## src/rtl/gpio_sequencer_pkg.sv

```systemverilog
// Shared constants for the GPIO sequencer: FSM states, CTRL/status bit
// positions and the table/ctrl address-select offset.
package gpio_seq_pkg;

  typedef enum logic [2:0] {
    ST_IDLE,
    ST_FETCH,
    ST_ISSUE,
    ST_WACK,
    ST_DELAY
  } state_t;

  localparam int unsigned CTRL_START = 31;
  localparam int unsigned CTRL_ABORT = 30;
  localparam int unsigned CTRL_LOOP  = 29;
  localparam int unsigned CTRL_DONE  = 28;
  localparam int unsigned STAT_BUSY  = 31;
  localparam int unsigned INDEX_LSB  = 16;

  // Table select is wb_addr[LGTBL + ADDR_SEL_OFS]; below it sit idx and word.
  localparam int unsigned ADDR_SEL_OFS = 1;

endpackage

```

## src/rtl/gpio_sequencer_if.sv

```systemverilog
// Bus bundle for the sequencer: CPU-facing WB slave side and GPIO-facing
// WB master side.
interface gpio_sequencer_if #(
  parameter int unsigned LGTBL = 4
) ();

  logic             wb_cyc;
  logic             wb_stb;
  logic             wb_we;
  logic [LGTBL+1:0] wb_addr;
  logic [31:0]      wb_wdata;
  logic             wb_ack;
  logic             wb_stall;
  logic [31:0]      wb_rdata;

  logic             gp_cyc;
  logic             gp_stb;
  logic             gp_we;
  logic [31:0]      gp_data;
  logic             gp_ack;
  logic             gp_stall;

  modport slave (
    input  wb_cyc, wb_stb, wb_we, wb_addr, wb_wdata,
    output wb_ack, wb_stall, wb_rdata
  );

  modport master (
    output gp_cyc, gp_stb, gp_we, gp_data,
    input  gp_ack, gp_stall
  );

endinterface

```

## src/rtl/gpio_sequencer.sv

```systemverilog
// Plays a CPU-loaded table of {mask,value} writes with per-entry delays onto
// a set/mask GPIO port over a Wishbone master interface.
module gpio_sequencer #(
  parameter int unsigned LGTBL = 4,
  parameter int unsigned DLYW  = 24
) (
  input  logic                  i_clk,
  input  logic                  i_reset_n,
  gpio_sequencer_if.slave       bus,
  gpio_sequencer_if.master      gp,
  output logic                  o_int
);

  import gpio_seq_pkg::*;

  localparam int unsigned DEPTH = 1 << LGTBL;

  logic [31:0]      tbl_pat [DEPTH];
  logic [DLYW-1:0]  tbl_dly [DEPTH];

  state_t           state;
  logic             busy;
  logic             done;
  logic             loop_en;
  logic             abort_pend;
  logic [LGTBL-1:0] index;
  logic [LGTBL-1:0] last;
  logic [DLYW-1:0]  cnt;
  logic             cyc_r;
  logic             stb_r;
  logic [31:0]      data_r;
  logic             ack_r;
  logic [31:0]      rdata_r;
  logic [31:0]      status;

  logic             bus_req;
  logic             bus_wr;
  logic             tbl_sel;
  logic [LGTBL-1:0] wr_idx;
  logic             ctrl_wr;
  logic             start_req;
  logic             abort_req;
  logic             abort_now;

  assign bus_req   = bus.wb_cyc & bus.wb_stb;
  assign bus_wr    = bus_req & bus.wb_we;
  assign tbl_sel   = bus.wb_addr[LGTBL+ADDR_SEL_OFS];
  assign wr_idx    = bus.wb_addr[LGTBL:1];
  assign ctrl_wr   = bus_wr & ~tbl_sel;
  assign abort_req = ctrl_wr & bus.wb_wdata[CTRL_ABORT];
  assign start_req = ctrl_wr & bus.wb_wdata[CTRL_START] & ~bus.wb_wdata[CTRL_ABORT];
  assign abort_now = abort_req | abort_pend;

  assign bus.wb_ack   = ack_r;
  assign bus.wb_stall = 1'b0;
  assign bus.wb_rdata = rdata_r;
  assign gp.gp_cyc    = cyc_r;
  assign gp.gp_stb    = stb_r;
  assign gp.gp_we     = cyc_r;
  assign gp.gp_data   = data_r;

  // Table RAMs are not reset; writes while running only affect unfetched entries.
  always_ff @(posedge i_clk) begin
    if (bus_wr && tbl_sel) begin
      if (bus.wb_addr[0])
        tbl_dly[wr_idx] <= bus.wb_wdata[DLYW-1:0];
      else
        tbl_pat[wr_idx] <= bus.wb_wdata;
    end
  end

  always_comb begin
    status                       = '0;
    status[STAT_BUSY]            = busy;
    status[CTRL_LOOP]            = loop_en;
    status[CTRL_DONE]            = done;
    status[INDEX_LSB +: LGTBL]   = index;
    status[LGTBL-1:0]            = last;
  end

  always_ff @(posedge i_clk or negedge i_reset_n) begin
    if (!i_reset_n) begin
      ack_r   <= 1'b0;
      rdata_r <= '0;
    end else begin
      ack_r <= bus_req;
      if (bus_req)
        rdata_r <= status;
    end
  end

  always_ff @(posedge i_clk or negedge i_reset_n) begin
    if (!i_reset_n) begin
      state      <= ST_IDLE;
      busy       <= 1'b0;
      done       <= 1'b0;
      loop_en    <= 1'b0;
      abort_pend <= 1'b0;
      index      <= '0;
      last       <= '0;
      cnt        <= '0;
      cyc_r      <= 1'b0;
      stb_r      <= 1'b0;
      data_r     <= '0;
      o_int      <= 1'b0;
    end else begin
      o_int <= 1'b0;
      case (state)
        ST_IDLE: begin
          abort_pend <= 1'b0;
          if (start_req) begin
            index   <= '0;
            done    <= 1'b0;
            busy    <= 1'b1;
            loop_en <= bus.wb_wdata[CTRL_LOOP];
            last    <= bus.wb_wdata[LGTBL-1:0];
            state   <= ST_FETCH;
          end
        end
        ST_FETCH: begin
          if (abort_now) begin
            busy       <= 1'b0;
            abort_pend <= 1'b0;
            state      <= ST_IDLE;
          end else begin
            data_r <= tbl_pat[index];
            cnt    <= tbl_dly[index];
            cyc_r  <= 1'b1;
            stb_r  <= 1'b1;
            state  <= ST_ISSUE;
          end
        end
        ST_ISSUE, ST_WACK: begin
          // An abort here is held until the bus transaction has completed.
          if (abort_req)
            abort_pend <= 1'b1;
          if (state == ST_WACK || !gp.gp_stall) begin
            stb_r <= 1'b0;
            if (gp.gp_ack) begin
              cyc_r <= 1'b0;
              if (abort_now) begin
                busy       <= 1'b0;
                abort_pend <= 1'b0;
                state      <= ST_IDLE;
              end else begin
                state <= ST_DELAY;
              end
            end else begin
              state <= ST_WACK;
            end
          end
        end
        ST_DELAY: begin
          if (abort_now) begin
            busy       <= 1'b0;
            abort_pend <= 1'b0;
            state      <= ST_IDLE;
          end else if (cnt != '0) begin
            cnt <= cnt - 1'b1;
          end else if (index == last) begin
            if (loop_en) begin
              index <= '0;
              state <= ST_FETCH;
            end else begin
              done  <= 1'b1;
              o_int <= 1'b1;
              busy  <= 1'b0;
              state <= ST_IDLE;
            end
          end else begin
            index <= index + 1'b1;
            state <= ST_FETCH;
          end
        end
        default: state <= ST_IDLE;
      endcase
    end
  end

endmodule

```

## src/flat_wrapper.sv

```systemverilog
// flat-port wrapper written by rule: the top's interface ports become plain ports
module gpio_sequencer_flat import gpio_seq_pkg::*;
#(
  parameter int unsigned LGTBL = 4,
  parameter int unsigned DLYW  = 24
)
  (i_clk, i_reset_n, o_int, bus_wb_cyc, bus_wb_stb, bus_wb_we, bus_wb_addr, bus_wb_wdata, bus_wb_ack, bus_wb_stall, bus_wb_rdata, gp_gp_cyc, gp_gp_stb, gp_gp_we, gp_gp_data, gp_gp_ack, gp_gp_stall);
  gpio_sequencer_if #(.LGTBL(LGTBL)) bus_i ();
  gpio_sequencer_if #(.LGTBL(LGTBL)) gp_i ();
  input  logic i_clk;
  input  logic i_reset_n;
  output logic o_int;
  input wire logic [$bits(bus_i.wb_cyc)-1:0] bus_wb_cyc;
  input wire logic [$bits(bus_i.wb_stb)-1:0] bus_wb_stb;
  input wire logic [$bits(bus_i.wb_we)-1:0] bus_wb_we;
  input wire logic [$bits(bus_i.wb_addr)-1:0] bus_wb_addr;
  input wire logic [$bits(bus_i.wb_wdata)-1:0] bus_wb_wdata;
  output wire logic [$bits(bus_i.wb_ack)-1:0] bus_wb_ack;
  output wire logic [$bits(bus_i.wb_stall)-1:0] bus_wb_stall;
  output wire logic [$bits(bus_i.wb_rdata)-1:0] bus_wb_rdata;
  output wire logic [$bits(gp_i.gp_cyc)-1:0] gp_gp_cyc;
  output wire logic [$bits(gp_i.gp_stb)-1:0] gp_gp_stb;
  output wire logic [$bits(gp_i.gp_we)-1:0] gp_gp_we;
  output wire logic [$bits(gp_i.gp_data)-1:0] gp_gp_data;
  input wire logic [$bits(gp_i.gp_ack)-1:0] gp_gp_ack;
  input wire logic [$bits(gp_i.gp_stall)-1:0] gp_gp_stall;
  assign bus_i.wb_cyc = bus_wb_cyc;
  assign bus_i.wb_stb = bus_wb_stb;
  assign bus_i.wb_we = bus_wb_we;
  assign bus_i.wb_addr = bus_wb_addr;
  assign bus_i.wb_wdata = bus_wb_wdata;
  assign bus_wb_ack = bus_i.wb_ack;
  assign bus_wb_stall = bus_i.wb_stall;
  assign bus_wb_rdata = bus_i.wb_rdata;
  assign gp_gp_cyc = gp_i.gp_cyc;
  assign gp_gp_stb = gp_i.gp_stb;
  assign gp_gp_we = gp_i.gp_we;
  assign gp_gp_data = gp_i.gp_data;
  assign gp_i.gp_ack = gp_gp_ack;
  assign gp_i.gp_stall = gp_gp_stall;
  gpio_sequencer #(.LGTBL(LGTBL), .DLYW(DLYW)) u_core (.i_clk(i_clk), .i_reset_n(i_reset_n), .bus(bus_i), .gp(gp_i), .o_int(o_int));
endmodule
```

## config.mk

```make
export PLATFORM = asap7
export DESIGN_NAME = gpio_sequencer_flat
export DESIGN_NICKNAME = d
export VERILOG_FILES = /design/src/rtl/gpio_sequencer_pkg.sv /design/src/rtl/gpio_sequencer_if.sv /design/src/rtl/gpio_sequencer.sv /design/src/flat_wrapper.sv
export SDC_FILE = /design/constraint.sdc
export NUM_CORES = 1
export LEC_CHECK = 0
export BUFFER_PORTS_ARGS = -buffer_cell BUFx2_ASAP7_75t_R
export CAP_MARGIN = 20
export CELL_PAD_IN_SITES_DETAIL_PLACEMENT = 1
export CELL_PAD_IN_SITES_GLOBAL_PLACEMENT = 2
export CORE_MARGIN = 1.5
export CORE_UTILIZATION = 35
export CORNER = BC
export CTS_BUF_LIST = BUFx4_ASAP7_75t_R
export DETAILED_ROUTE_END_ITERATION = 10
export GPL_TIMING_DRIVEN = 0
export PLACE_DENSITY = 0.68
export SKIP_LAST_GASP = 1
export SLEW_MARGIN = 10
export SYNTH_ARGS = -nofsm -noshare
export SYNTH_HDL_FRONTEND = slang
export SYNTH_SLANG_ARGS = --single-unit
```

## constraint.sdc

```tcl
# times in ps, capacitances in fF
create_clock -name i_clk -period 710 [get_ports i_clk]
set_input_delay 213 -clock i_clk [delete_from_list [all_inputs] [get_ports i_clk]]
set_output_delay 213 -clock i_clk [all_outputs]
set_load 0.5 [all_outputs]
```

==> results by group, run 1 <==
CTS
  – # hold bufs at CTS: 0
  – Clock buffer depth: 3
  – Clock tree from TritonCTS: built
  – Clock net sink count: around 1000
  – Post-cts sizing count: 0
  – Clock root cell: BUFx4
  – H-tree Lvls: 4
  – Clk slew on worst S/H paths: approximately 14 ps
  – Cts bufs inserted: roughly 180
  – Post-CTS Setup Inserts: 0
  – Clock Latency Late Sink: approximately 100 ps

Worst setup path
  – Worst Path Arrival: around 180 ps
  – Slowest stage delay, CP: ~46 ps
  – Critical Path Start Type: flop
  – Ordered cell list for the critical path: INVx1 -> BUFx2 -> BUFx2
  – WS Path Type: reg2out
  – Crit end category: primary output
  – Worst Path Max Fanout: 2
  – Crit-path slowest cell: DFFASRHQNx1
  – CP required: between 400 and 500 ps
  – Most used cell along the critical path: BUFx2

Finish
  – Area Overhead vs Synth: 8.371%
  – ANT cells: 0
  – Nets: 5694
  – Layout cell share with drive strength beyond 1: 26.21%

Synth
  – Seq cells post-synth: just under 1k
  – Simple-gate area share of the yosys netlist: roughly 23%
  – Ys Warns: 1
  – Main combinational cell family by area after synthesis: compound AO/OA/AOI/OAI gates
  – Seq/Total Area, Yosys: 44.23%
  – Async set or reset register ratio after synthesis: 8.758%
  – Synth Flop Type: DFFHQNx1
  – Synthesized-area fraction occupied by adder cells: 0%
  – Syn Area/Cell: 0.1261 sq um
  – Xor/xnor share of the synthesized area: less than 1%
  – Yosys top cell area share: 39.32%
  – Post-synthesis compound-gate area fraction: 24.18%
  – Cells after Synth: between 5k and 6k
  – Yosys top cell by area: DFFHQNx1
  – Netlist cell types: 43
  – Area contributors post-synth: DFFHQNx1, AO21x1, NOR2x1
  – Cell area after synthesis: 664.5 sq um

Pwr
  – Max VDD drop: ~3.8 mV
  – Leak pwr: 471.5 nW
  – PD cells: just over 8000 nW/um^2
  – Power Total: roughly 6 mW

Floorplan
  – Starting density of the core: 35.34%
  – DIE AREA: 2169 sq um
  – I/O Pins: between 100 and 150
  – # rows: 160
  – Core footprint: ~1900 sq um
  – DIE HEIGHT: roughly 47 microns
  – Die boundary width: about 47 microns

STA
  – Setup TNS: 0 ps
  – Clk_skew: about 7.6 ps
  – Slew margin rel.: between 50% and 60%
  – Fmax achieved: between 2 and 3 GHz
  – Worst-margin pin slew: 131.6 ps
  – Fin crit period: between 300 and 400 ps
  – Final Slew Violations: 0
  – Unrepaired setup endpoints after global routing: false
  – Final Hold Vio Count: 0
  – # setup viols final: 0
  – Crit share post-route: 55.83%

Global route
  – Largest net degree at the start of global routing: 36
  – Number of global-route vias before repair: approximately 44k
  – GRT Total Usage: between 10 and 15%
  – First-pass GRT wire length: approximately 35000 microns
  – Grt total ovfl: 0

Detailed routing
  – DR WL/cell: ~4.3 microns
  – Drt drc: 0
  – Post-DR vias/cell: about 8.5
  – Detailed Route WL: roughly 27000 microns
  – M3 WL: around 13000 microns
  – 1st-pass router iterations: 5
  – Routed wl M4: approximately 2600 microns
  – DR vias: roughly 53k
  – ANT nets after route: 0
  – M2 Routed Length: around 11000 microns
  – DR iter-0 viols: 1320
  – Top Layer Used: M7

Placed design
  – GP Congestion: between 0.6 and 0.7
  – Port buffer count: 89
  – DP Wirelength: approximately 19000 microns

Outcome
  – Status: complete, no violations

Worst hold path
  – Hold Crit Class: reg2reg

Flow run
  – Max Cap Viol: 0
==> through the flow <==
| stage | cells | setup slack [ps] | area [sq um] | util [%] | hold slack [ps] |
|---|---|---|---|---|---|
| 6_report | 6197 | 313.6 | 720.1 | 38.30 | 38.64 |
| 3_5_place_dp | 5869 | 233.2 | 687.9 | 36.59 | 38.71 |
| 2_1_floorplan | 5377 | 315.4 | 669.1 | - | 37.10 |
| 5_1_grt | 6197 | 296.2 | 720.1 | 38.30 | 40.08 |
| 4_1_cts | 6197 | 300.7 | 720.1 | 38.30 | 39.01 |
| 3_3_place_gp | 5867 | 234.7 | 687.3 | 36.55 | 38.23 |
==> worst max-delay path: cells and delay by family (launching register included) <==
family                 cells  cell delay (ps)
flip-flops                 1               46
buffers and inverters      3               37
==> where the power goes <==
part	internal (mW)	switching (mW)
registers	2.45	0.193
clock network	0.996	0.837
logic	0.654	0.732
total	4.10	1.76
==> layer usage <==
metal / track usage, % / up-vias
M1: - / 18120
M2: 33.71 / 31080
M3: 28.53 / 3303
M4: 4.224 / 471
M5: 2.625 / 6
M6: 0 / 2
M7: 0 / -
==> final timing paths <==
check,from,endpoint,slack (ps),depth (start not counted)
min in group asynchronous,i_reset_n,u_core.cnt[6],129,1
setup / recovery,u_core.gp.gp_cyc,gp_gp_we,314,3
hold reg to reg,u_core.gp.gp_stb,u_core.gp.gp_stb,39,1
max in group asynchronous,i_reset_n,u_core.gp.gp_data[30],455,3
setup reg to reg,u_core.index[1],u_core.gp.gp_data[26],376,8
hold / removal,u_core.gp.gp_stb,u_core.gp.gp_stb,39,1
==> sequential cells by signal (all words and copies together) (netlist names) <==
name and flops:
u_core.done 1, u_core.gp.gp_stb 1, u_core.state 3, u_core.gp.gp_cyc 1, u_core.cnt 24, u_core.index 4, u_core.tbl_pat 512, u_core.gp.gp_data 32
u_core.loop_en 1, u_core.bus.wb_rdata 11, u_core.last 4, u_core.bus.wb_ack 1, u_core.tbl_dly 384, u_core.abort_pend 1, u_core.o_int 1, u_core.busy 1
==> layout make-up <==
| cell class | count | area (sq um) |
|---|---|---|
| tie | 108 | 4.724 |
| clock buffer | 297 | 30.31 |
| multi-input combinational | 3342 | 312.9 |
| buffer | 497 | 37.97 |
| inverter | 448 | 19.62 |
| clock inverter | 31 | 1.852 |
| sequential | 982 | 293.9 |
| tap | 401 | 11.69 |
| timing repair buffer | 91 | 7.130 |
| fill | 11460 | 1160 |
==> placed cells by master (no fill, tap or decap), types with 17 or more instances in the layout <==
cell and instances:
AND4x1 22, AND2x2 143, OA21x2 45, NOR2x1 855
AOI21x1 54, OA211x2 362, INVx2 25, INVx1 449
BUFx4 297, TIELOx1 22, NAND2x1 404, BUFx3 88
OR2x2 27, BUFx2 491, TIEHIx1 86, AND3x1 59
OAI21x1 29, OR3x1 157, AO21x1 1067, DFFHQNx1 896
AO221x1 17, DFFASRHQNx1 86
==> cell families after synthesis <==
family / Yosys count
other cells: 2
xor+xnor: 9
compound gates: 1629
simple gates: 1704
buf+inv: 945
flops: 982
==> synthesized netlist by cell type (all sizes together), types with 11 or more instances <==
cell type  count
AND3          60
AO22          12
OAI21         29
AO221         17
BUF          497
DFFASRHQN     86
AND5          11
INV          448
DFFHQN       896
OR2           27
OR4           15
OR3          157
AO21        1067
NOR2         855
AND2         143
OA21          45
AOI21         54
AND4          22
NAND2        404
OA211        362
(Power assumes the default switching activity.)
==> run 2: changes to the inputs <==
--- a/config.mk
+++ b/config.mk
@@ -5,6 +5,7 @@
 export SDC_FILE = /design/constraint.sdc
 export NUM_CORES = 1
 export LEC_CHECK = 0
+export ABC_AREA = 1
 export BUFFER_PORTS_ARGS = -buffer_cell BUFx2_ASAP7_75t_R
 export CAP_MARGIN = 20
 export CELL_PAD_IN_SITES_DETAIL_PLACEMENT = 1
@@ -15,7 +16,7 @@
 export CTS_BUF_LIST = BUFx4_ASAP7_75t_R
 export DETAILED_ROUTE_END_ITERATION = 10
 export GPL_TIMING_DRIVEN = 0
-export PLACE_DENSITY = 0.68
+export PLACE_DENSITY = 0.71
 export SKIP_LAST_GASP = 1
 export SLEW_MARGIN = 10
 export SYNTH_ARGS = -nofsm -noshare
==> constraint.sdc (replaced) <==
# times in ps, capacitances in fF
create_clock -name i_clk -period 340 [get_ports i_clk]
set_input_delay 102 -clock i_clk [delete_from_list [all_inputs] [get_ports i_clk]]
set_output_delay 102 -clock i_clk [all_outputs]
set_load 0.5 [all_outputs]
==> run 2 against run 1 <==
Against the previous run: sequential share of layout area fell by 1.2 points; combinational power grew to 2.6 times the previous value; cell count increased by 1.2%; first-iteration DRC count fell by 41%.
==> results by group, run 2 <==
Outcome
  – Status: complete, no violations

Global route
  – Largest net degree at the start of global routing: 46
  – Grt total ovfl: 0
  – Number of global-route vias before repair: approximately 44k
  – GRT Total Usage: between 10 and 15%
  – First-pass GRT wire length: 34510 microns

Finish
  – Fillers: between 10k and 15k
  – Area Overhead vs Synth: 8.035%
  – Register Area: just under 300 sq um
  – Most flops, register: u_core.tbl_pat
  – Layout cell share with drive strength beyond 1: between 20% and 30%
  – Layout Utilization: a little under two fifths
  – Most common cell after layout, fill and taps aside: DFFHQNx1
  – Largest register FFs: 512
  – Most frequent cells in the layout: DFFHQNx1, OA21x2, NAND2x1
  – Nets: between 5k and 6k
  – Area of the multi-input gates: around 340 sq um
  – ANT cells: 0

Synth
  – Ys Warns: 1
  – Synth Flop Type: DFFHQNx1
  – Cells after Synth: 5347
  – Most common cell in the netlist: DFFHQNx1
  – Post-synth top cells: DFFHQNx1, OA21x2, NAND2x1
  – Cell area after synthesis: 686.0 sq um
  – Netlist cell types: 36
  – Yosys top cell area share: 38.08%
  – Seq cells post-synth: 982
  – Async set or reset register ratio after synthesis: 8.758%
  – Seq/Total Area, Yosys: 42.84%
  – Yosys top cell by area: DFFHQNx1
  – Syn Area/Cell: about 0.13 sq um
  – Area contributors post-synth: DFFHQNx1, OA21x2, NAND2x1

STA
  – # setup viols final: 0
  – Fin crit period: between 300 and 400 ps
  – Unrepaired setup endpoints after global routing: false
  – Clk_skew: between 10 and 15 ps
  – Worst-margin pin slew: roughly 160 ps
  – Setup TNS: 0 ps
  – Slew margin rel.: about half
  – Final Slew Violations: 0
  – Crit share post-route: 95.67%
  – Fmax achieved: about 3.1 GHz
  – Final Hold Vio Count: 0

Detailed routing
  – DR iter-0 viols: approximately 770
  – DR vias: about 53k
  – DR WL/cell: approximately 4.2 microns
  – ANT nets after route: 0
  – 1st-pass router iterations: 4
  – Detailed Route WL: 26150 microns
  – Post-DR vias/cell: 8.383
  – Drt drc: 0

Placed design
  – Port buffer count: approximately 80
  – GP Congestion: ~0.61
  – DP Wirelength: around 19000 microns

Worst setup path
  – CP required: 427 ps
  – Worst Path Arrival: between 400 and 500 ps
  – Crit end category: flop
  – WS Path Type: reg2reg
  – Critical Path Start Type: flop
  – Worst Path Max Fanout: 10

Floorplan
  – DIE HEIGHT: between 40 and 50 microns
  – DIE AREA: 2235 sq um
  – I/O Pins: 115
  – Core footprint: 1946 sq um
  – # rows: 163
  – Die boundary width: approximately 47 microns
  – Starting density of the core: between 30% and 40%

CTS
  – Clock buffer depth: 3
  – Clock Latency Late Sink: between 100 and 150 ps
  – Clock tree from TritonCTS: built
  – Clk slew on worst S/H paths: between 10 and 15 ps
  – Post-CTS Setup Inserts: 0
  – H-tree Lvls: 4
  – Clock net sink count: 982
  – Cts bufs inserted: between 150 and 200
  – Clock root cell: BUFx4

Pwr
  – Max VDD drop: 4.188 mV
  – PD cells: ~17000 nW/um^2
  – Leak pwr: a little over 500 nW

Flow run
  – Max Cap Viol: 0

Worst hold path
  – Hold Crit Class: in2reg
==> run 2: final timing paths <==
kind / start / endpoint / slack (ps) / cells past startpoint
setup reg to reg: u_core.index[0] / u_core.gp.gp_data[19] / 15 / 9
hold reg to reg: u_core.gp.gp_cyc / u_core.gp.gp_cyc / 39 / 1
min in group asynchronous: i_reset_n / u_core.cnt[6] / 22 / 3
setup / recovery: u_core.index[0] / u_core.gp.gp_data[19] / 15 / 9
hold / removal: bus_wb_stb / u_core.bus.wb_ack / 20 / 3
max in group asynchronous: i_reset_n / u_core.gp.gp_data[7] / 208 / 5
==> run 2: through the flow <==
stage / total power [mW] / hold slack, ps / cell area (sq um) / cells / setup slack (ps)
after global routing: 12.75 / 8.093 / 741.2 / 6272 / 5.847
after CTS: 12.43 / 7.174 / 741.2 / 6272 / 18.32
after detailed placement: 8.751 / 39.18 / 709.2 / 5945 / -9.839
after global placement: 8.738 / 38.90 / 708.6 / 5943 / -9.101
after floorplan: 7.956 / 37.40 / 690.7 / 5453 / 67.72
final: 12.44 / 20.40 / 741.2 / 6272 / 14.71
==> run 2: logic make-up (layout without fill, tap and decap cells) <==
| kind of cell | count (synthesis) | after routing | share of synthesized area (%) |
|---|---|---|---|
| xor+xnor | 15 | 15 | 0.3507 |
| simple gates | 1434 | 1434 | 18.71 |
| buf+inv | 953 | 1364 | 8.307 |
| compound gates | 1961 | 1961 | 29.78 |
| other cells | 2 | 108 | 0.01275 |
| flops | 982 | 982 | 42.84 |
==> run 2: final cells by class <==
type                    instances  share of cell area (%)
repair buffers                 87                  0.9246
tie cells                     108                  0.6374
clock inverters                35                  0.3029
plain buffers                 462                   4.778
clock buffers                 289                   3.980
multi-input cells            3410                   45.21
well taps                     408                   1.605
inverters                     491                   2.911
flip-flops and latches        982                   39.65
==> run 2: power by group <==
| group | leakage (nW) | switching, mW | internal (mW) |
|---|---|---|---|
| clock network | 23.4 | 1.77 | 2.03 |
| logic | 350 | 2.21 | 1.36 |
| registers | 137 | 0.244 | 4.82 |
| total | 510 | 4.23 | 8.21 |
==> run 2: per-layer routing <==
layer	GRT usage (%)	routed length, microns	vias to the layer above
M7	0.03719	12	-
M6	0	21	6
M5	2.125	539	14
M4	5.191	2755	463
M3	27.55	12390	3201
M2	31.80	10430	30830
M1	-	-	18070
==> run 2: repair_timing <==
item	4_1_cts	5_1_grt
hold endpoints to repair	9	0
hold buffers	3	0
resized for setup	0	0
==> run 2: critical path, cell delays in order, from the launching register on <==
cell and delay, ps:
DFFASRHQNx1 40, BUFx3 20, INVx2 13, BUFx2 34
BUFx2 40, BUFx2 43, AOI21x1 27, OA21x2 24
OAI21x1 17, AOI22x1 17
